Note: the PDK is modified. The flow below ran on IHP SG13G2 with a modified .lib file, in which the cells' delays, pin capacitances and power were randomly rescaled. The results are therefore not those of the original IHP SG13G2. The other PDK files (.lef, .gds, wire RC) are unchanged.

===== src/rtl/vga_pkg.sv =====
// Shared types and constants for the VGA scanout path.
// 640x480@60 timing, 320x240 RGB332 framebuffer pages.
package vga_pkg;

  localparam int FB_W      = 320;
  localparam int FB_H      = 240;
  localparam int PAGE_SIZE = FB_W * FB_H;

  localparam int H_ACTIVE = 640;
  localparam int H_FP     = 16;
  localparam int H_SYNC   = 96;
  localparam int H_BP     = 48;
  localparam int H_TOTAL  = 800;

  localparam int V_ACTIVE = 480;
  localparam int V_FP     = 10;
  localparam int V_SYNC   = 2;
  localparam int V_BP     = 33;
  localparam int V_TOTAL  = 525;

  typedef logic [7:0] rgb332_t;

  typedef struct packed {
    logic [3:0] r;
    logic [3:0] g;
    logic [3:0] b;
  } rgb444_t;

  typedef enum logic [1:0] {
    IDLE,
    ARMED,
    DONE
  } swap_state_t;

  // MSB replication keeps full-scale codes at full scale
  function automatic rgb444_t rgb_expand(input rgb332_t p);
    rgb444_t c;
    c.r = {p[7:5], p[7]};
    c.g = {p[4:2], p[4]};
    c.b = {p[1:0], p[1:0]};
    return c;
  endfunction

endpackage


===== src/rtl/vga_sync_delay.sv =====
// L-deep shift line carrying hsync, vsync and visible
// so they leave alongside the pixel they belong to.
module vga_sync_delay
  import vga_pkg::*;
#(
  parameter int L = 3
) (
  input  logic clk,
  input  logic rst_n,
  input  logic hs,
  input  logic vs,
  input  logic vis,
  output logic hs_d,
  output logic vs_d,
  output logic vis_d,
  output logic vs_pre
);

  logic [L-1:0] hs_sr;
  logic [L-1:0] vs_sr;
  logic [L-1:0] vis_sr;

  always_ff @(posedge clk or negedge rst_n) begin
    if (!rst_n) begin
      hs_sr  <= '1;
      vs_sr  <= '1;
      vis_sr <= '0;
    end else begin
      hs_sr  <= {hs_sr[L-2:0], hs};
      vs_sr  <= {vs_sr[L-2:0], vs};
      vis_sr <= {vis_sr[L-2:0], vis};
    end
  end

  assign hs_d   = hs_sr[L-1];
  assign vs_d   = vs_sr[L-1];
  assign vis_d  = vis_sr[L-1];
  assign vs_pre = vs_sr[L-2];

endmodule


===== src/rtl/vga_scanout.sv =====
// Framebuffer scanout: address gen, RGB332->444 expand,
// sync alignment and vsync-locked page flipping.
module vga_scanout
  import vga_pkg::*;
#(
  parameter int FB_W      = vga_pkg::FB_W,
  parameter int FB_H      = vga_pkg::FB_H,
  parameter int PAGE_SIZE = vga_pkg::PAGE_SIZE,
  parameter int ADDR_W    = 18,
  parameter int RD_LAT    = 1
) (
  input  logic              clk,
  input  logic              rst_n,
  input  logic [9:0]        px_x,
  input  logic [8:0]        px_y,
  input  logic              visible,
  input  logic              hsync_in,
  input  logic              vsync_in,
  input  logic              swap_req,
  output logic              swap_ack,
  output logic              front_page,
  output logic              fb_rd_en,
  output logic [ADDR_W-1:0] fb_rd_addr,
  input  logic [7:0]        fb_rd_data,
  output logic [3:0]        vga_r,
  output logic [3:0]        vga_g,
  output logic [3:0]        vga_b,
  output logic              vga_hs,
  output logic              vga_vs,
  output logic              frame_start
);

  localparam int L = RD_LAT + 2;

  // A misconfigured geometry or latency never fetches
  localparam logic GEOM_OK = (FB_W * FB_H == PAGE_SIZE)
                          && (RD_LAT >= 1) && (RD_LAT <= 3);

  swap_state_t state;
  swap_state_t state_nx;
  logic        vs_prev;
  logic        vs_fall;
  logic        do_swap;

  logic [ADDR_W-1:0] x_w;
  logic [ADDR_W-1:0] y_w;
  logic [ADDR_W-1:0] base;
  logic [ADDR_W-1:0] addr_nx;

  rgb444_t pix;
  logic    vis_d;
  logic    vs_pre;

  assign x_w  = ADDR_W'(px_x);
  assign y_w  = ADDR_W'(px_y);
  assign base = front_page ? ADDR_W'(PAGE_SIZE) : '0;

  // y*320 as y*256 + y*64
  assign addr_nx = base + (y_w << 8) + (y_w << 6) + x_w;

  always_ff @(posedge clk or negedge rst_n) begin
    if (!rst_n) begin
      fb_rd_en   <= 1'b0;
      fb_rd_addr <= '0;
    end else begin
      fb_rd_en <= visible & GEOM_OK;
      if (visible) begin
        fb_rd_addr <= addr_nx;
      end
    end
  end

  always_ff @(posedge clk or negedge rst_n) begin
    if (!rst_n) begin
      pix <= '0;
    end else begin
      pix <= rgb_expand(fb_rd_data);
    end
  end

  assign vga_r = vis_d ? pix.r : 4'h0;
  assign vga_g = vis_d ? pix.g : 4'h0;
  assign vga_b = vis_d ? pix.b : 4'h0;

  vga_sync_delay #(
    .L(L)
  ) u_dly (
    .clk   (clk),
    .rst_n (rst_n),
    .hs    (hsync_in),
    .vs    (vsync_in),
    .vis   (visible),
    .hs_d  (vga_hs),
    .vs_d  (vga_vs),
    .vis_d (vis_d),
    .vs_pre(vs_pre)
  );

  // Registered so it lands on the same cycle vga_vs falls
  always_ff @(posedge clk or negedge rst_n) begin
    if (!rst_n) begin
      frame_start <= 1'b0;
    end else begin
      frame_start <= vga_vs & ~vs_pre;
    end
  end

  assign vs_fall = vs_prev & ~vsync_in;

  always_comb begin
    state_nx = state;
    do_swap  = 1'b0;
    unique case (state)
      IDLE: begin
        if (swap_req) state_nx = ARMED;
      end
      ARMED: begin
        if (!swap_req) begin
          state_nx = IDLE;
        end else if (vs_fall) begin
          state_nx = DONE;
          do_swap  = 1'b1;
        end
      end
      DONE: begin
        if (!swap_req) state_nx = IDLE;
      end
      default: state_nx = IDLE;
    endcase
  end

  always_ff @(posedge clk or negedge rst_n) begin
    if (!rst_n) begin
      state      <= IDLE;
      vs_prev    <= 1'b1;
      front_page <= 1'b0;
      swap_ack   <= 1'b0;
    end else begin
      state      <= state_nx;
      vs_prev    <= vsync_in;
      front_page <= front_page ^ do_swap;
      swap_ack   <= do_swap;
    end
  end

endmodule


===== config.mk =====
export PLATFORM = ihp-sg13g2
export DESIGN_NAME = vga_scanout
export DESIGN_NICKNAME = d
export VERILOG_FILES = /design/src/rtl/vga_pkg.sv /design/src/rtl/vga_sync_delay.sv /design/src/rtl/vga_scanout.sv
export SDC_FILE = /design/constraint.sdc
export NUM_CORES = 1
export LEC_CHECK = 0
export BUFFER_PORTS_ARGS = -buffer_cell sg13g2_buf_2
export CAP_MARGIN = 5
export CORE_ASPECT_RATIO = 1.25
export CORE_MARGIN = 35
export CORE_UTILIZATION = 35
export CTS_CLUSTER_SIZE = 7
export DETAILED_ROUTE_END_ITERATION = 10
export LIB_FILES = /design/modified/sg13g2_stdcell_typ_1p20V_25C.lib
export SYNTH_ARGS = -nofsm -noshare
export SYNTH_HDL_FRONTEND = slang
export SYNTH_SLANG_ARGS = --single-unit

===== constraint.sdc =====
create_clock -name clk -period 1.1 [get_ports clk]
set_input_delay 0.22 -clock clk [delete_from_list [all_inputs] [get_ports clk]]
set_output_delay 0.22 -clock clk [all_outputs]
set_load 0.005 [all_outputs]

===== ihp-sg13g2_excerpts/config.mk =====
# From ihp-sg13g2/config.mk (excerpt)
# The design's config.mk overrides what is set with ?=.
export DONT_USE_CELLS += \
sg13g2_lgcp_1 \
sg13g2_sighold \
sg13g2_slgcp_1 \
sg13g2_dfrbp_2
export MIN_ROUTING_LAYER    ?= Metal2
export MAX_ROUTING_LAYER    ?= Metal5

===== ihp-sg13g2_excerpts/tech.lef =====
# From ihp-sg13g2/lef/sg13g2_tech.lef (excerpt)
LAYER Metal2
  TYPE ROUTING ;
  DIRECTION VERTICAL ;
  PITCH 0.48 ;
  WIDTH 0.20 ;
END Metal2
LAYER Metal3
  TYPE ROUTING ;
  DIRECTION HORIZONTAL ;
  PITCH 0.42 ;
  WIDTH 0.20 ;
END Metal3
LAYER Metal4
  TYPE ROUTING ;
  DIRECTION VERTICAL ;
  PITCH 0.48 ;
  WIDTH 0.20 ;
END Metal4
LAYER Metal5
  TYPE ROUTING ;
  DIRECTION HORIZONTAL ;
  PITCH 0.42 ;
  WIDTH 0.20 ;
END Metal5
# From ihp-sg13g2/lef/sg13g2_stdcell.lef (excerpt)
SITE CoreSite
  CLASS CORE ;
  SIZE 0.48 BY 3.78 ;
END CoreSite

===== ihp-sg13g2_excerpts/setRC.tcl =====
# From ihp-sg13g2/setRC.tcl (excerpt)
# Resistance in kohm and capacitance in pF, per um of wire. Final timing uses extracted values instead.
set_layer_rc -layer Metal2 -resistance 2.53519E-03 -capacitance 1.69121E-04
set_layer_rc -layer Metal3 -resistance 1.54329E-03 -capacitance 1.82832E-04
set_layer_rc -layer Metal4 -resistance 6.31424E-04 -capacitance 1.66454E-04
set_layer_rc -layer Metal5 -resistance 6.84051E-04 -capacitance 8.57431E-05
set_wire_rc -signal -resistance 2.07259E-03 -capacitance 1.73072E-04
set_wire_rc -clock -resistance 2.48603E-03 -capacitance 1.44812E-04

===== ihp-sg13g2_excerpts/modified/cells.lib =====
/* modified .lib (not the original values) */
/* Excerpt of the modified library that the flow read. It holds, for a selection of cell families,
   the type with the most instances after synthesis of run 1. Some cells of the worst setup path
   after layout of run 1 are included. Delay tables are given for some arcs of that path, cut to the
   rows and columns near its slews and loads. The other tables are samples, cut to their first index
   points. Everything else is left out. */
/* /design/modified/sg13g2_stdcell_typ_1p20V_25C.lib (modified) */
library (sg13g2_stdcell_typ_1p20V_25C) {
  delay_model : table_lookup;
  capacitive_load_unit (1,pf);
  leakage_power_unit : "1pW";
  time_unit : "1ns";
  voltage_unit : "1V";
  input_threshold_pct_fall : 50;
  input_threshold_pct_rise : 50;
  nom_voltage : 1.2;
  output_threshold_pct_fall : 50;
  output_threshold_pct_rise : 50;
  slew_lower_threshold_pct_fall : 20;
  slew_lower_threshold_pct_rise : 20;
  slew_upper_threshold_pct_fall : 80;
  slew_upper_threshold_pct_rise : 80;
  power_lut_template (POWER_7x7ds1) {
    variable_1 : input_transition_time;
    variable_2 : total_output_net_capacitance;
  }
  lu_table_template (TIMING_DELAY_7x7ds1) {
    variable_1 : input_net_transition;
    variable_2 : total_output_net_capacitance;
  }
  power_lut_template (passive_POWER_7x1ds1) {
    variable_1 : input_transition_time;
  }
  cell (sg13g2_a21oi_1) {
    area : 9.072;
    cell_leakage_power : 40.0669;
    pin (Y) {
      direction : "output";
      function : "!((A1*A2)+B1)";
      timing () {
        related_pin : "A1";
        timing_sense : negative_unate;
        timing_type : combinational;
        cell_rise (TIMING_DELAY_7x7ds1) {
          index_1 ("0.0186, 0.0966");
          index_2 ("0.001, 0.0234");
          values ( \
            "0.0295534, 0.112583", \
            "0.0457681, 0.133032" \
          );
        }
      }
    }
    pin (A1) {
      direction : "input";
      capacitance : 0.00349615;
      rise_capacitance : 0.00346367;
      fall_capacitance : 0.00352863;
    }
    pin (A2) {
      direction : "input";
      capacitance : 0.00353741;
      rise_capacitance : 0.00359115;
      fall_capacitance : 0.00348367;
    }
    pin (B1) {
      direction : "input";
      capacitance : 0.00333882;
      rise_capacitance : 0.00342061;
      fall_capacitance : 0.00325704;
    }
  }
  cell (sg13g2_and2_1) {
    area : 9.072;
    cell_leakage_power : 82.566;
    pin (X) {
      direction : "output";
      function : "(A*B)";
      timing () {
        related_pin : "A";
        timing_sense : positive_unate;
        timing_type : combinational;
        cell_rise (TIMING_DELAY_7x7ds1) {
          index_1 ("0.0186, 0.0966");
          index_2 ("0.001, 0.0234, 0.039");
          values ( \
            "0.052375, 0.106715, 0.14124", \
            "0.0778049, 0.132914, 0.167379" \
          );
        }
      }
    }
    pin (A) {
      direction : "input";
      capacitance : 0.00231373;
      rise_capacitance : 0.00231538;
      fall_capacitance : 0.00231207;
    }
    pin (B) {
      direction : "input";
      capacitance : 0.00230787;
      rise_capacitance : 0.00235644;
      fall_capacitance : 0.00225929;
    }
  }
  cell (sg13g2_buf_1) {
    area : 7.2576;
    cell_leakage_power : 46.3331;
    pin (X) {
      direction : "output";
      function : "A";
    }
    pin (A) {
      direction : "input";
      capacitance : 0.00201442;
      rise_capacitance : 0.00204053;
      fall_capacitance : 0.0019883;
    }
  }
  cell (sg13g2_buf_2) {
    area : 9.072;
    pin (X) {
      direction : "output";
      function : "A";
      timing () {
        related_pin : "A";
        timing_sense : positive_unate;
        timing_type : combinational;
        cell_fall (TIMING_DELAY_7x7ds1) {
          index_1 ("0.0186, 0.0966");
          index_2 ("0.001, 0.0468, 0.078");
          values ( \
            "0.0543325, 0.109086, 0.140358", \
            "0.0866225, 0.142533, 0.173881" \
          );
        }
      }
    }
    pin (A) {
      direction : "input";
      capacitance : 0.00233114;
      rise_capacitance : 0.00237007;
      fall_capacitance : 0.00229221;
    }
  }
  cell (sg13g2_dfrbpq_1) {
    area : 48.9888;
    cell_leakage_power : 393.097;
    pin (Q) {
      direction : "output";
      function : "IQ";
      timing () {
        related_pin : "CLK";
        timing_sense : non_unate;
        timing_type : rising_edge;
        cell_fall (TIMING_DELAY_7x7ds1) {
          index_1 ("0.0186, 0.0966, 0.174");
          index_2 ("0.001, 0.0234");
          values ( \
            "0.0941138, 0.127562", \
            "0.117055, 0.15058", \
            "0.132478, 0.165985" \
          );
        }
      }
    }
    pin (CLK) {
      direction : "input";
      capacitance : 0.00274198;
      rise_capacitance : 0.00293966;
      fall_capacitance : 0.00251136;
      internal_power () {
        rise_power (passive_POWER_7x1ds1) {
          index_1 ("0.0186, 0.0966, 0.174");
          values ( \
            "0.0127038, 0.0122596, 0.0122899" \
          );
        }
      }
    }
    pin (D) {
      direction : "input";
      capacitance : 0.00140542;
      rise_capacitance : 0.00139543;
      fall_capacitance : 0.00141542;
    }
    pin (RESET_B) {
      direction : "input";
      capacitance : 0.00503579;
      rise_capacitance : 0.00504562;
      fall_capacitance : 0.0050276;
    }
    ff (IQ,IQN) {
      clear : "RESET_B'";
      clocked_on : "CLK";
      next_state : "D";
    }
  }
  cell (sg13g2_inv_1) {
    area : 5.4432;
    cell_leakage_power : 36.5419;
    pin (Y) {
      direction : "output";
      function : "!(A)";
      timing () {
        related_pin : "A";
        timing_sense : negative_unate;
        timing_type : combinational;
        cell_rise (TIMING_DELAY_7x7ds1) {
          index_1 ("0.0186, 0.0966, 0.174");
          index_2 ("0.001, 0.0234, 0.039");
          values ( \
            "0.0123388, 0.0509381, 0.0768822", \
            "0.0239, 0.0764274, 0.103405", \
            "0.0296756, 0.096618, 0.126742" \
          );
        }
      }
    }
    pin (A) {
      direction : "input";
      capacitance : 0.00341227;
      rise_capacitance : 0.00347385;
      fall_capacitance : 0.00335069;
    }
  }
  cell (sg13g2_mux2_1) {
    area : 18.144;
    cell_leakage_power : 160.12;
    pin (X) {
      direction : "output";
      function : "(!S*A0)+(S*A1)";
      timing () {
        related_pin : "A0";
        timing_sense : positive_unate;
        timing_type : combinational;
        cell_rise (TIMING_DELAY_7x7ds1) {
          index_1 ("0.0186, 0.0966");
          index_2 ("0.001, 0.0234, 0.039");
          values ( \
            "0.0536561, 0.101618, 0.131766", \
            "0.0777754, 0.125964, 0.156177" \
          );
        }
      }
      internal_power () {
        related_pin : "S";
        rise_power (POWER_7x7ds1) {
          index_1 ("0.0186, 0.0966, 0.174");
          index_2 ("0.001, 0.0234, 0.039");
          values ( \
            "0.00744295, 0.00775504, 0.00777759", \
            "0.00736805, 0.00766432, 0.00771221", \
            "0.00734247, 0.00758068, 0.00763119" \
          );
        }
      }
    }
    pin (A0) {
      direction : "input";
      capacitance : 0.00316983;
      rise_capacitance : 0.00321823;
      fall_capacitance : 0.00312141;
    }
    pin (A1) {
      direction : "input";
      capacitance : 0.00328846;
      rise_capacitance : 0.00333667;
      fall_capacitance : 0.00324024;
    }
    pin (S) {
      direction : "input";
      capacitance : 0.00575735;
      rise_capacitance : 0.00581011;
      fall_capacitance : 0.00570459;
    }
  }
  cell (sg13g2_nand2_1) {
    area : 7.2576;
    cell_leakage_power : 44.6851;
    pin (Y) {
      direction : "output";
      function : "!(A*B)";
    }
    pin (A) {
      direction : "input";
      capacitance : 0.00320338;
      rise_capacitance : 0.00324968;
      fall_capacitance : 0.00315708;
    }
    pin (B) {
      direction : "input";
      capacitance : 0.00330571;
      rise_capacitance : 0.00343659;
      fall_capacitance : 0.00317482;
    }
  }
  cell (sg13g2_nand2_2) {
    area : 10.8864;
    pin (Y) {
      direction : "output";
      function : "!(A*B)";
      timing () {
        related_pin : "A";
        timing_sense : negative_unate;
        timing_type : combinational;
        cell_fall (TIMING_DELAY_7x7ds1) {
          index_1 ("0.0966, 0.174");
          index_2 ("0.001, 0.0468");
          values ( \
            "0.0418512, 0.146101", \
            "0.0519951, 0.177025" \
          );
        }
      }
    }
    pin (A) {
      direction : "input";
      capacitance : 0.0062067;
      rise_capacitance : 0.00630948;
      fall_capacitance : 0.00610392;
    }
    pin (B) {
      direction : "input";
      capacitance : 0.00634157;
      rise_capacitance : 0.00660706;
      fall_capacitance : 0.00607608;
    }
  }
  cell (sg13g2_nand4_1) {
    area : 10.8864;
    pin (Y) {
      direction : "output";
      function : "!(A*B*C*D)";
      timing () {
        related_pin : "C";
        timing_sense : negative_unate;
        timing_type : combinational;
        cell_fall (TIMING_DELAY_7x7ds1) {
          index_1 ("0.0966, 0.174");
          index_2 ("0.001, 0.0234");
          values ( \
            "0.0901624, 0.246908", \
            "0.105576, 0.269326" \
          );
        }
      }
    }
    pin (A) {
      direction : "input";
      capacitance : 0.00318684;
      rise_capacitance : 0.00322174;
      fall_capacitance : 0.00315193;
    }
    pin (B) {
      direction : "input";
      capacitance : 0.00334148;
      rise_capacitance : 0.00344875;
      fall_capacitance : 0.0032342;
    }
    pin (C) {
      direction : "input";
      capacitance : 0.00336227;
      rise_capacitance : 0.00348365;
      fall_capacitance : 0.00324089;
    }
    pin (D) {
      direction : "input";
      capacitance : 0.00332927;
      rise_capacitance : 0.00346461;
      fall_capacitance : 0.00319394;
    }
  }
  cell (sg13g2_nor2_1) {
    area : 7.2576;
    cell_leakage_power : 46.4372;
    pin (Y) {
      direction : "output";
      function : "!(A+B)";
      timing () {
        related_pin : "A";
        timing_sense : negative_unate;
        timing_type : combinational;
        cell_rise (TIMING_DELAY_7x7ds1) {
          index_1 ("0.0186, 0.0966");
          index_2 ("0.001, 0.0234, 0.039");
          values ( \
            "0.0381726, 0.157354, 0.239053", \
            "0.0597056, 0.185676, 0.26765" \
          );
        }
      }
    }
    pin (A) {
      direction : "input";
      capacitance : 0.00279743;
      rise_capacitance : 0.00277121;
      fall_capacitance : 0.00282365;
    }
    pin (B) {
      direction : "input";
      capacitance : 0.00268554;
      rise_capacitance : 0.00275335;
      fall_capacitance : 0.00261771;
    }
  }
  cell (sg13g2_o21ai_1) {
    area : 9.072;
    cell_leakage_power : 64.5864;
    pin (Y) {
      direction : "output";
      function : "!((A1+A2)*B1)";
      timing () {
        related_pin : "A2";
        timing_sense : negative_unate;
        timing_type : combinational;
        cell_rise (TIMING_DELAY_7x7ds1) {
          index_1 ("0.0186, 0.0966");
          index_2 ("0.001, 0.0234");
          values ( \
            "0.0526354, 0.194728", \
            "0.0791077, 0.226793" \
          );
        }
      }
    }
    pin (A1) {
      direction : "input";
      capacitance : 0.00340527;
      rise_capacitance : 0.00349882;
      fall_capacitance : 0.00331171;
    }
    pin (A2) {
      direction : "input";
      capacitance : 0.00337401;
      rise_capacitance : 0.00356282;
      fall_capacitance : 0.0031852;
    }
    pin (B1) {
      direction : "input";
      capacitance : 0.00324173;
      rise_capacitance : 0.00333262;
      fall_capacitance : 0.00315084;
    }
  }
  cell (sg13g2_or2_1) {
    area : 9.072;
    cell_leakage_power : 86.1713;
    pin (X) {
      direction : "output";
      function : "(A+B)";
      timing () {
        related_pin : "A";
        timing_sense : positive_unate;
        timing_type : combinational;
        cell_rise (TIMING_DELAY_7x7ds1) {
          index_1 ("0.0186, 0.0966, 0.174");
          index_2 ("0.001, 0.0234, 0.039");
          values ( \
            "0.0394567, 0.0856387, 0.116042", \
            "0.0654713, 0.11202, 0.14246", \
            "0.0822479, 0.129405, 0.159816" \
          );
        }
      }
    }
    pin (A) {
      direction : "input";
      capacitance : 0.00241938;
      rise_capacitance : 0.00241011;
      fall_capacitance : 0.00242863;
    }
    pin (B) {
      direction : "input";
      capacitance : 0.00225118;
      rise_capacitance : 0.00230198;
      fall_capacitance : 0.00220036;
    }
  }
  cell (sg13g2_xnor2_1) {
    area : 14.5152;
    cell_leakage_power : 126.599;
    pin (Y) {
      direction : "output";
      function : "!(A^B)";
      timing () {
        related_pin : "B";
        timing_sense : non_unate;
        timing_type : combinational;
        cell_rise (TIMING_DELAY_7x7ds1) {
          index_1 ("0.0186, 0.0966");
          index_2 ("0.001, 0.0234");
          values ( \
            "0.0348836, 0.133355", \
            "0.0558249, 0.160005" \
          );
        }
      }
      internal_power () {
        related_pin : "B";
        rise_power (POWER_7x7ds1) {
          index_1 ("0.0186, 0.0966");
          index_2 ("0.001, 0.0234, 0.039");
          values ( \
            "0.00882967, 0.00879298, 0.00859265", \
            "0.00845539, 0.00863038, 0.00858786" \
          );
        }
      }
    }
    pin (A) {
      direction : "input";
      capacitance : 0.00455365;
      rise_capacitance : 0.00458053;
      fall_capacitance : 0.00452677;
    }
    pin (B) {
      direction : "input";
      capacitance : 0.00412153;
      rise_capacitance : 0.00413878;
      fall_capacitance : 0.00410428;
    }
  }
}

The following results are with the modified .lib, not the original.
# After elaboration in Yosys (flattened, before gate mapping)
# Cells that the tools add are included.
# classes
n_mux	12
eq_ne	5
n_mul	0
shifts	0
n_lt_le_gt_ge	0
n_div	0
reduce_logical	2
add_sub_neg	3
bitwise_logic	5
# ops
cell	n
adder 17 x 17 -> 18 bit	1
adder 18 x 10 -> 18 bit	1
adder 18 x 15 -> 18 bit	1
two-way mux 17 bit	1
two-way mux 4 bit	3
two-way mux 2 bit	4
one-hot mux 2 bit (3 select lines)	1
inequality test 2 bit, second input constant	2
two-way mux 1 bit	3
inequality test 3 bit, second input constant	1
AND reduction 3 bit	1
AND 1 bit	2
== test 2 x 1 -> 1 bit, second input constant	1
== test 2 bit, second input constant	1
logical NOT 2 bit	1
NOT 1 bit	2
XOR 1 bit	1
# word_totals
latch_bits	0
memories	0
ff_bits	46
ram_bits	0
rom_bits	0
wordCells	40
input_bits	33

# Logic depth before layout (Yosys ltp)
# Gate-level depths: netlist of run 1.
# logic_depth
ltp_word	6
mapped_depth	9
depth_no_buf	7

# Cells and area by module
# From an unflattened synthesis of run 1, not the netlist that was laid out.
# hier_totals
cells_unflattened	246
area_unflattened_um2	4272.8
# by_module_without_submodules
module	instances	seq_area_each_um2	cells_per_inst	area_per_inst_um2
vga_scanout	1	1616.6	232	3795.6
vga_sync_delay	1	440.9	14	477.2

# Least setup slack after synthesis of run 1
# OpenSTA, ideal clock, no wires.
# synth_path
kind	in2reg
startpoint	input px_y[2]
endpoint	register fb_rd_addr[16]
setup_slack_ps	150
setup_time_ps	73
t_required_ps	1027
path_stages	8
t_arrival_ps	877
path_cell_list	buf_8 xnor2_1 nand4_1 a22oi_1 nor2b_1 o21ai_1 nand4_1 nand3_1
# synth_between
elab_chain_cells	3
# synth_lines
element	line_no	rtl
start, declared	vga_scanout.sv:15	input logic [8:0] px_y,
adder 17 x 17 -> 18 bit	vga_scanout.sv:59	assign addr_nx = base + (y_w << 8) + (y_w << 6) + x_w;
adder 18 x 15 -> 18 bit *	vga_scanout.sv:59	
adder 18 x 10 -> 18 bit *	vga_scanout.sv:59	
end signal, assigned	vga_scanout.sv:68	fb_rd_addr <= addr_nx;
end, declared	vga_scanout.sv:23	output logic [ADDR_W-1:0] fb_rd_addr,
# Mark *: on every way between the ends. The rest lies on a longest branch, timed or not.
# A chain may end at the register's enable or synchronous reset.

# Worst setup path after layout of run 1
# layout_path
startpoint	register front_page
endpoint	register fb_rd_addr[16]
# layout_between
elab_chain_cells	4
# layout_lines
element	line_no	rtl
start, declared	vga_scanout.sv:21	output logic front_page,
start signal, assigned	vga_scanout.sv:141	front_page <= front_page ^ do_swap;
two-way mux 17 bit	vga_scanout.sv:56	assign base = front_page ? ADDR_W'(PAGE_SIZE) : '0;
adder 17 x 17 -> 18 bit	vga_scanout.sv:59	
adder 18 x 15 -> 18 bit	vga_scanout.sv:59	
adder 18 x 10 -> 18 bit	vga_scanout.sv:59	
# Every way passes these cells.

# Cells and area after synthesis of run 1, for the excerpt's cell types
# synth_cell_usage
lib_cell	n	total_area_um2
dfrbpq_1	40	1959.6
xnor2_1	19	275.8
and2_1	15	136.1
nor2_1	15	108.9
inv_1	14	76.2
a21oi_1	12	108.9
o21ai_1	10	90.7
nand2_1	10	72.6
mux2_1	9	163.3
buf_1	8	58.1
nand4_1	3	32.7
buf_2	3	27.2
or2_1	3	27.2
nand2_2	1	10.9
other types (20)	72	887.0
all cells	234	4035.0

# Worst setup path after layout of run 1, arc by arc
# Loads are pin plus wire capacitance. Wire resistance can move a delay away from a plain table lookup.
# layout_path_start
kind	reg2reg
launch_clk_at_ns	0.1844
# layout_path_arcs
lib_cell	arc	edge_in_out	input_wire_delay_ns	input_slew_ns	load_pF	cell_delay_ns	t_out_ns
dfrbpq_1	CLK to Q	rise to fall	0.0000	0.0325	0.0188	0.1245	0.3089
buf_2	A to X	fall to fall	0.0005	0.0401	0.0364	0.1055	0.4149
nand3b_1	A_N to Y	fall to fall	0.0005	0.0605	0.0081	0.1176	0.5329
o21ai_1	B1 to Y	fall to rise	0.0000	0.0831	0.0049	0.0560	0.5889
xnor2_1	B to Y	rise to rise	0.0000	0.0763	0.0176	0.1263	0.7152
nand2_2	A to Y	rise to fall	0.0003	0.1274	0.0038	0.0527	0.7682
o21ai_1	A2 to Y	fall to rise	0.0000	0.0368	0.0155	0.1517	0.9199
nand4_1	C to Y	rise to fall	0.0003	0.1640	0.0037	0.1234	1.0435
nand3_1	B to Y	fall to rise	0.0000	0.0853	0.0017	0.0477	1.0912
# layout_capture
t_arrival_ns	1.0912
t_required_ns	1.2149
setup_slack_ns	0.1237

The following results are with the modified .lib, not the original.
==> out/results.txt, run 1 <==
vias in the first global route = 1852
via count = 1757
hold endpoint = pix[10]
Mapped Area = 0.004035 sq mm
overall power = 4.354 mW
cts bufs inserted = 9
H-tree depth = 3
Final Cell Area = 0.004717 sq mm
placed cell count = 302
Resized cells post-CTS = 0
pin count of the biggest net entering global routing = 9
Port Buffer Count = 68
core area = 0.01125 sq mm
Max Cap Viol = 0
Vias/cell = 5.650
CP Max Fanout = 8
required time worst endpoint = 1.21 ns
Synthesized Nets = 267
post-synth top area cell = dfrbpq_1
non-filler cells, final = 311
routed len/inst = 26.79 um
initial core utilization = 35.87%
Placer Congestion = 0.5431
placed cell area = 0.004587 sq mm
Yosys top cell area share = 48.56%
Metal4 routed WL = 53 um
Final ANT Viol Nets = 0
reg2reg end = fb_rd_addr[16]
HP Start = fb_rd_data[6]
number of well taps = 0
worst reg2reg setup slack = 0.12 ns
Setup Crit Path Kind = reg2reg
Critical Path End Type = register
Commonest cells post-synth = dfrbpq_1, xnor2_1, and2_1, nor2_1, inv_1
Startpoint Class = register
first-pass GRT wire length = 12.57 mm
residual DRC count = 0
WHS = 0.1011 ns
endpoints failing hold = 0
setup bufs post-CTS = 0
Cells after Synth = 234
Min-Delay Path Class = in2reg
n_diodes = 0
io pins = 69
cell row count = 31
Tmin final = 0.9763 ns
Cell Pwr Density = 923.0 mW/mm^2
Lkg Pwr = 298.6 nW
sequential share of the synthesized area = 48.56%
WP data arrival = 1.09 ns
run status = complete, no violations
worst-margin pin slew = 0.2062 ns
CTS root buffer = buf_4
Relative slew margins = 91.78%
clock latency on the worst-skew pair = 0.19 ns
Worst Skew = 0.002854 ns
number of library cell types mapped by synthesis = 34
Die Height = 190.1 um
Reg-to-Reg Start = front_page
WL final = 8.332 mm
most numerous cell in the Yosys netlist = dfrbpq_1
Clock Tree Buf Depth = 2
Synth Area per Inst = 17.24 sq um
Post-synth top flop = dfrbpq_1
DRT iter0 DRCs = 86
initial antenna violation count = 0
Metal3 Wirelength = 3.471 mm
GRT Total Usage = 3.603%
Reg clk slew, reported paths = 0.03 ns
Worst R2R Path Depth = 8
Worst IR Drop VDD = 5576 uV
first drt pass iteration count = 4
Max Clk Rate = 1024 MHz
CTS tree = built
wire length on Metal2 = 4.807 mm
max-fanout violation count = 0
global route overflow = 0
area grow syn2layout = 16.91%
RSZ-0062 raised after global routing = no
Area contributors post-synth = dfrbpq_1, xnor2_1, mux2_1
share of layout cells above drive strength 1 = 28.62%
final period utilization = 88.76%
hold depth = 1
hpwl dp = 7.210 mm
final net count = 346
#FFs+latches synth = 40
Final Max Slew Viols = 0
synthesis warning total = 1
die width = 166.0 um
Die Area = 0.03156 sq mm
hold buffers post-CTS = 0
CTS Sinks = 40
Setup violations, final = 0
-- cell type report --
cell class	instances	area (sq um)
timing repair buffer	85	760.2
fill	711	6532
sequential	40	1960
multi-input combinational	163	1791
inverter	14	76.20
clock buffer	9	130.6
-- worst max path at each step --
stage | startpoint | end | slack [ns] | depth (start not counted)
floorplan | px_y[2] | fb_rd_addr[16] | 0.15 | 8
global placement | px_y[2] | fb_rd_addr[16] | 0.02 | 8
detailed placement | px_y[2] | fb_rd_addr[16] | -0.03 | 8
CTS | front_page | fb_rd_addr[16] | 0.1 | 8
global route | front_page | fb_rd_addr[16] | 0.01 | 8
finish | front_page | fb_rd_addr[16] | 0.12 | 8
-- power breakdown --
part	total [mW]	internal, mW	switching [mW]
logic	1.14	0.522	0.614
registers	2.65	2.57	0.0741
clock network	0.570	0.282	0.288
-- layout by cell type (no fill, tap or decap) --
master	n
a21o_2	1
or2_1	3
mux2_2	1
and3_1	1
inv_1	14
nand3_1	9
xor2_1	9
dfrbpq_1	40
nor3_1	6
nor2_2	2
or2_2	2
a21o_1	9
mux2_1	9
a22oi_1	6
nand2b_2	1
buf_4	9
a21oi_2	1
nand3b_1	2
buf_1	14
or4_1	1
a21oi_1	12
o21ai_1	10
nor2b_1	6
and2_1	15
buf_8	1
nand2_2	1
nand4_1	3
nor2_1	15
xnor2_1	19
buf_2	70
nand2_1	10
a221oi_1	4
nand2b_1	5
-- registers in the layout (all words and copies together) (netlist names) --
signal        cells
swap_ack          1
front_page        1
fb_rd_addr       18
u_dly.vs_sr       3
pix               8
u_dly.hs_sr       3
state             2
frame_start       1
u_dly.vis_sr      3
-- critical path, stage by stage, from the launching register on --
cell      delay, ns
dfrbpq_1       0.12
buf_2          0.11
nand3b_1       0.12
o21ai_1        0.06
xnor2_1        0.13
nand2_2        0.05
o21ai_1        0.15
nand4_1        0.12
nand3_1        0.05
-- cells by family after synthesis --
group / count (synthesis) / synth area share, %
AO/OA/AOI/OAI: 43 / 11.55
XOR/XNOR: 28 / 10.07
buffers and inverters: 31 / 7.060
flip-flops: 40 / 48.56
multiplexers: 10 / 4.542
AND/OR/NAND/NOR: 82 / 18.21
-- routing by layer --
layer   global-route usage [%]  part of all wire, %  up-vias
Metal5                       0                    0        -
Metal3                   5.458                   42       14
Metal2                   9.407                   58      779
Metal1                       -                    -      964
Metal4                       0                 0.64        0
-- per-stage QoR --
step           utilization [%]  TNS (ns)  setup WS, ns
5_1_grt                  41.94         0       0.01200
2_1_floorplan                -         0        0.1503
3_3_place_gp             40.77         0       0.01589
3_5_place_dp             40.77  -0.03116      -0.02655
4_1_cts                  41.94         0       0.09530
6_report                 41.94         0        0.1237
Note: power is estimated with default switching activity, not from simulation.
==> run 2, diff against run 1 <==
- PLACE_DENSITY_LB_ADDON: default -> 0.08
- RECOVER_POWER: default -> 50
- SETUP_SLACK_MARGIN: default -> 0.15
The following results are with the modified .lib, not the original.
==> run 2 against run 1 <==
Against the previous run:
- cell count rose by 3.2%
- sequential share of layout area fell by 0.54 points
- core utilization rose by 0.60 points
- routed wire length rose by 3.6%
- critical path depth did not move
- via count rose by 3.1%
- die area did not move
- non-clock buffer count rose by 10
- worst hold slack got worse by 0.0089 ns
- largest cell class unchanged
- largest power group unchanged
==> out/results.txt, run 2 (synthesis results as in run 1) <==
run status = complete, no violations
CTS root buffer = buf_4
initial antenna violation count = 0
first drt pass iteration count = 4
Clock Tree Buf Depth = 2
pin count of the biggest net entering global routing = 9
vias in the first global route = 1860
reg2reg end = fb_rd_addr[16]
worst reg2reg setup slack = 0.20 ns
via count = 1812
Max Clk Rate = 1112 MHz
Reg with most FFs = fb_rd_addr
Metal3 Wirelength = 4.045 mm
hold endpoint = pix[6]
final net count = 356
io pins = 69
Die Area = 0.03156 sq mm
Max Cap Viol = 0
commonest non-fill, non-tap cell in the layout = buf_2
placed cell area = 0.004612 sq mm
required time worst endpoint = 1.22 ns
CTS tree = built
Vias/cell = 5.645
most frequent cells in the layout = buf_2, dfrbpq_1, buf_1
placed cell count = 305
max FFs per register = 18
Final Max Slew Viols = 0
Min-Delay Path Class = in2reg
area grow syn2layout = 18.57%
hpwl dp = 7.210 mm
GRT Total Usage = 3.704%
WHS = 0.09218 ns
worst-margin pin slew = 0.2165 ns
wire length on Metal2 = 4.517 mm
setup TNS = 0 ns
core area = 0.01125 sq mm
HP Start = fb_rd_data[3]
die width = 166.0 um
Worst R2R Path Depth = 8
cell row count = 31
Cell Pwr Density = 928.8 mW/mm^2
Reg-to-Reg Start = front_page
final period utilization = 81.73%
Worst Skew = 0.002949 ns
Critical Path Start = front_page
global route overflow = 0
residual DRC count = 0
non-filler cells, final = 321
Relative slew margins = 91.37%
max-fanout violation count = 0
Placer Congestion = 0.5506
cts bufs inserted = 9
Metal4 routed WL = 46 um
n_diodes = 0
DRT iter0 DRCs = 62
Reg clk slew, reported paths = 0.04 ns
H-tree depth = 3
Worst IR Drop VDD = 6309 uV
Final ANT Viol Nets = 0
Critical Path End Type = register
Tmin final = 0.8990 ns
Setup Crit Path Kind = reg2reg
overall power = 4.444 mW
Port Buffer Count = 68
largest registers = fb_rd_addr (18), pix (8)
CP Max Fanout = 8
first-pass GRT wire length = 12.73 mm
Setup violations, final = 0
RSZ-0062 raised after global routing = yes
WL final = 8.628 mm
number of well taps = 0
clock latency on the worst-skew pair = 0.19 ns
initial core utilization = 35.87%
Startpoint Class = register
Die Height = 190.1 um
share of layout cells above drive strength 1 = 26.79%
routed len/inst = 26.88 um
endpoints failing hold = 0
hold depth = 1
CTS Sinks = 40
WP data arrival = 1.02 ns
Lkg Pwr = 292.8 nW
Final Cell Area = 0.004785 sq mm
==> run 2: cell count changes in the layout (fill, tap and decap cells not counted) <==
cell,delta
buf_2,-5
and2_2,+1
dfrbpq_1,-1
buf_1,+15
dfrbpq_2,+1
and2_1,-1
==> run 2: report_power, final <==
| group | total (mW) | internal [mW] | switching, mW |
|---|---|---|---|
| Combinational | 1.20 | 0.578 | 0.625 |
| Clock | 0.582 | 0.282 | 0.300 |
| Sequential | 2.66 | 2.58 | 0.0809 |
| Total | 4.44 | 3.44 | 1.01 |
==> run 2: how the worst max path moves through the flow <==
stage / slack (ns) / endpoint / depth (start not counted)
3_3_place_gp: 0.02 / fb_rd_addr[16] / 8
5_1_grt: 0.14 / fb_rd_addr[16] / 9
2_1_floorplan: 0.15 / fb_rd_addr[16] / 8
4_1_cts: 0.15 / fb_rd_addr[16] / 9
6_report: 0.20 / fb_rd_addr[16] / 8
3_5_place_dp: -0.007 / fb_rd_addr[16] / 8
==> run 2: worst max-delay path, stage by stage, from the launching register on <==
cell	delay (ns)
dfrbpq_2	0.13
buf_8	0.07
xor2_1	0.12
xnor2_1	0.09
xnor2_1	0.10
nor2_2	0.09
nand4_1	0.11
nand3_1	0.05
nand3_1	0.06
==> run 2: through the flow <==
stage	utilization, %	setup slack (ns)
floorplan	-	0.1503
global placement	41.00	0.01856
detailed placement	41.00	-0.006698
CTS	42.50	0.1529
global route	42.53	0.1386
finish	42.53	0.2010
==> run 2: routing by layer <==
layer	up-vias	part of all wire (%)	track usage (%)
Metal3	28	47	6.054
Metal4	4	0.53	0
Metal1	983	-	-
Metal5	-	0.23	0
Metal2	797	52	9.100
==> run 2: layout make-up <==
cell class / instances / area (sq um)
Fill cell: 726 / 6465
Multi-Input combinational cell: 163 / 1793
Inverter: 14 / 76.20
Timing Repair Buffer: 95 / 823.7
Clock buffer: 9 / 130.6
Sequential cell: 40 / 1961
==> run 2: timing repair <==
item,4_1_cts,5_1_grt
setup endpoints to repair,6,6
gates cloned,0,0
gates resized for setup,2,2
hold buffers,0,0
setup buffers,3,4
pin swaps,2,4
==> run 3, diff against run 2 <==
- clock period: 1.1 -> 0.8 ns (I/O delays scaled with it)
The following results are with the modified .lib, not the original.
==> run 3 against run 2 <==
Against the previous run:
- the flow now finishes with violations (negative setup slack)
- power rose by 42%
- routed wire length rose by 1.7%
- largest power group unchanged
- fmax rose by 8.7%
- core utilization rose by 3.1 points
- clock-buffer cell count did not move
- via count rose by 1.9%
- register-to-register slack got worse by 0.23 ns
- worst setup slack got worse by 0.23 ns
- non-clock buffer count rose by 37
- worst hold slack got worse by 0.051 ns
==> out/results.txt, run 3 (synthesis results as in run 1) <==
Clock Tree Buf Depth = 2
run status = complete, but fails checks
Die Height = 190.1 um
DRT iter0 DRCs = 83
WHS = 0.04153 ns
required time worst endpoint = 0.92 ns
GR peak layer = Metal2
final net count = 393
setup slack after layout = -0.02724 ns
Final ANT Viol Nets = 0
WL final = 8.776 mm
placed cell count = 344
Relative slew margins = 91.74%
CP delay by family, top = simple AND/OR/NAND/NOR gates
RSZ-0062 raised after global routing = yes
core area = 0.01125 sq mm
Max Clk Rate = 1209 MHz
number of well taps = 0
Max Cap Viol = 0
wire length on Metal2 = 4.781 mm
CP Max Fanout = 7
Lkg Pwr = 276.4 nW
WP buf/inv = 1
Metal3 Wirelength = 3.968 mm
setup TNS = -0.04633 ns
slowest stage delay, CP = 0.14 ns
global route overflow = 0
sequential share of power = 58.4%
worst-margin pin slew = 0.2070 ns
initial core utilization = 35.87%
slowest CP cell = dfrbpq_2
clock latency on the worst-skew pair = 0.19 ns
io pins = 69
Switch Pwr = 1.410 mW
hold buffers post-CTS = 0
Setup Crit Path Kind = reg2reg
CTS root buffer = buf_4
Critical Path End Type = register
combinational share of power = 29.1%
P_int = 4.883 mW
Die Area = 0.03156 sq mm
clock share of power = 12.5%
Worst Skew = 0.003225 ns
Placer Congestion = 0.5286
pre-CTS WS = -0.1779 ns
routed len/inst = 24.51 um
Switching Fraction = 22.41%
via count = 1847
WP data arrival = 0.94 ns
H-tree depth = 3
Startpoint Class = register
area grow syn2layout = 27.29%
Critical Path, Cell by Cell = nand3b_1, o21ai_1, xnor2_1, nand2_2, o21ai_1, buf_2, nand4_1, nand3_1
hpwl dp = 7.543 mm
cell row count = 31
Metal2 GRT Util = 9.184%
CTS tree = built
die width = 166.0 um
vias in the first global route = 2032
n_diodes = 0
Setup violations, final = 4
Min-Delay Path Class = in2reg
Cell Pwr Density = 1225 mW/mm^2
routing usage on Metal3 = 6.422%
max-fanout violation count = 0
Tmin final = 0.8272 ns
Port Buffer Count = 68
Vias/cell = 5.159
largest registers = fb_rd_addr (18), pix (8)
max FFs per register = 18
first drt pass iteration count = 4
CTS Sinks = 40
most used cell, CP = o21ai_1
Reg with most FFs = fb_rd_addr
failing checks = negative setup slack
Worst IR Drop VDD = 9301 uV
pin count of the biggest net entering global routing = 9
share of layout cells above drive strength 1 = 28.77%
residual DRC count = 0
first-pass GRT wire length = 13.37 mm
most frequent cells in the layout = buf_2, buf_1, dfrbpq_1
final period utilization = 103.4%
endpoints failing hold = 0
GRT Total Usage = 3.827%
non-filler cells, final = 358
cts bufs inserted = 9
GR Metal4 Demand/Resource = 0%
Final Max Slew Viols = 0
commonest non-fill, non-tap cell in the layout = buf_2
Metal4 routed WL = 27 um
initial antenna violation count = 0
Reg clk slew, reported paths = 0.04 ns
==> run 3: final timing paths <==
| check | startpoint | slack [ns] | endpoint | depth (start not counted) |
|---|---|---|---|---|
| max in group asynchronous | rst_n | 0.25 | fb_rd_addr[10] | 3 |
| worst max-delay path | front_page | -0.03 | fb_rd_addr[16] | 8 |
| worst min-delay path | fb_rd_data[3] | 0.04 | pix[6] | 1 |
| worst min register to register | u_dly.hs_sr[0] | 0.12 | u_dly.hs_sr[1] | 0 |
| min in group asynchronous | rst_n | 0.15 | swap_ack | 1 |
| worst max register to register | front_page | -0.03 | fb_rd_addr[16] | 8 |
==> run 3: through the flow <==
step | power, mW | area [sq um] | util, %
after detailed placement | 5.444 | 4948 | 43.98
after floorplan | 4.762 | 4102 | -
after global routing | 6.642 | 5137 | 45.66
after global placement | 5.440 | 4948 | 43.98
final | 6.293 | 5137 | 45.66
after CTS | 6.379 | 5155 | 45.82
==> run 3: worst reg2reg max path, stage delays in order, from the launching register on <==
cell and delay [ns]:
dfrbpq_2 0.14, nand3b_1 0.11, o21ai_1 0.06, xnor2_1 0.11, nand2_2 0.05, o21ai_1 0.07, buf_2 0.09, nand4_1 0.09
nand3_1 0.04
==> run 3: timing repair <==
item | in CTS | in global routing
endpoints found under the setup margin | 17 | 18
setup buffers | 4 | 1
gates resized for setup | 10 | 1
endpoints found under the hold margin | 0 | 0
pin swaps | 13 | 10
==> run 3: layer usage <==
metal | part of all wire (%) | vias to the layer above
Metal1 | - | 1061
Metal2 | 54 | 781
Metal3 | 45 | 5
Metal4 | 0.31 | 0
Metal5 | 0 | -
==> run 3: area by class of cell <==
cell class	count	area, sq um
Fill cell	718	6113
Timing Repair Buffer	132	1167
Multi-Input combinational cell	163	1800
Inverter	14	76.20
Clock buffer	9	130.6
Sequential cell	40	1963
==> run 3: power by group through the flow <==
| stage | logic [mW] | registers [mW] | clock network [mW] |
|---|---|---|---|
| after CTS | 1.88 | 3.68 | 0.818 |
| after global routing | 2.06 | 3.71 | 0.880 |
| after global placement | 1.75 | 3.69 | 0 |
| final | 1.83 | 3.68 | 0.784 |
| after floorplan | 1.10 | 3.66 | 0 |
| after detailed placement | 1.75 | 3.70 | 0 |
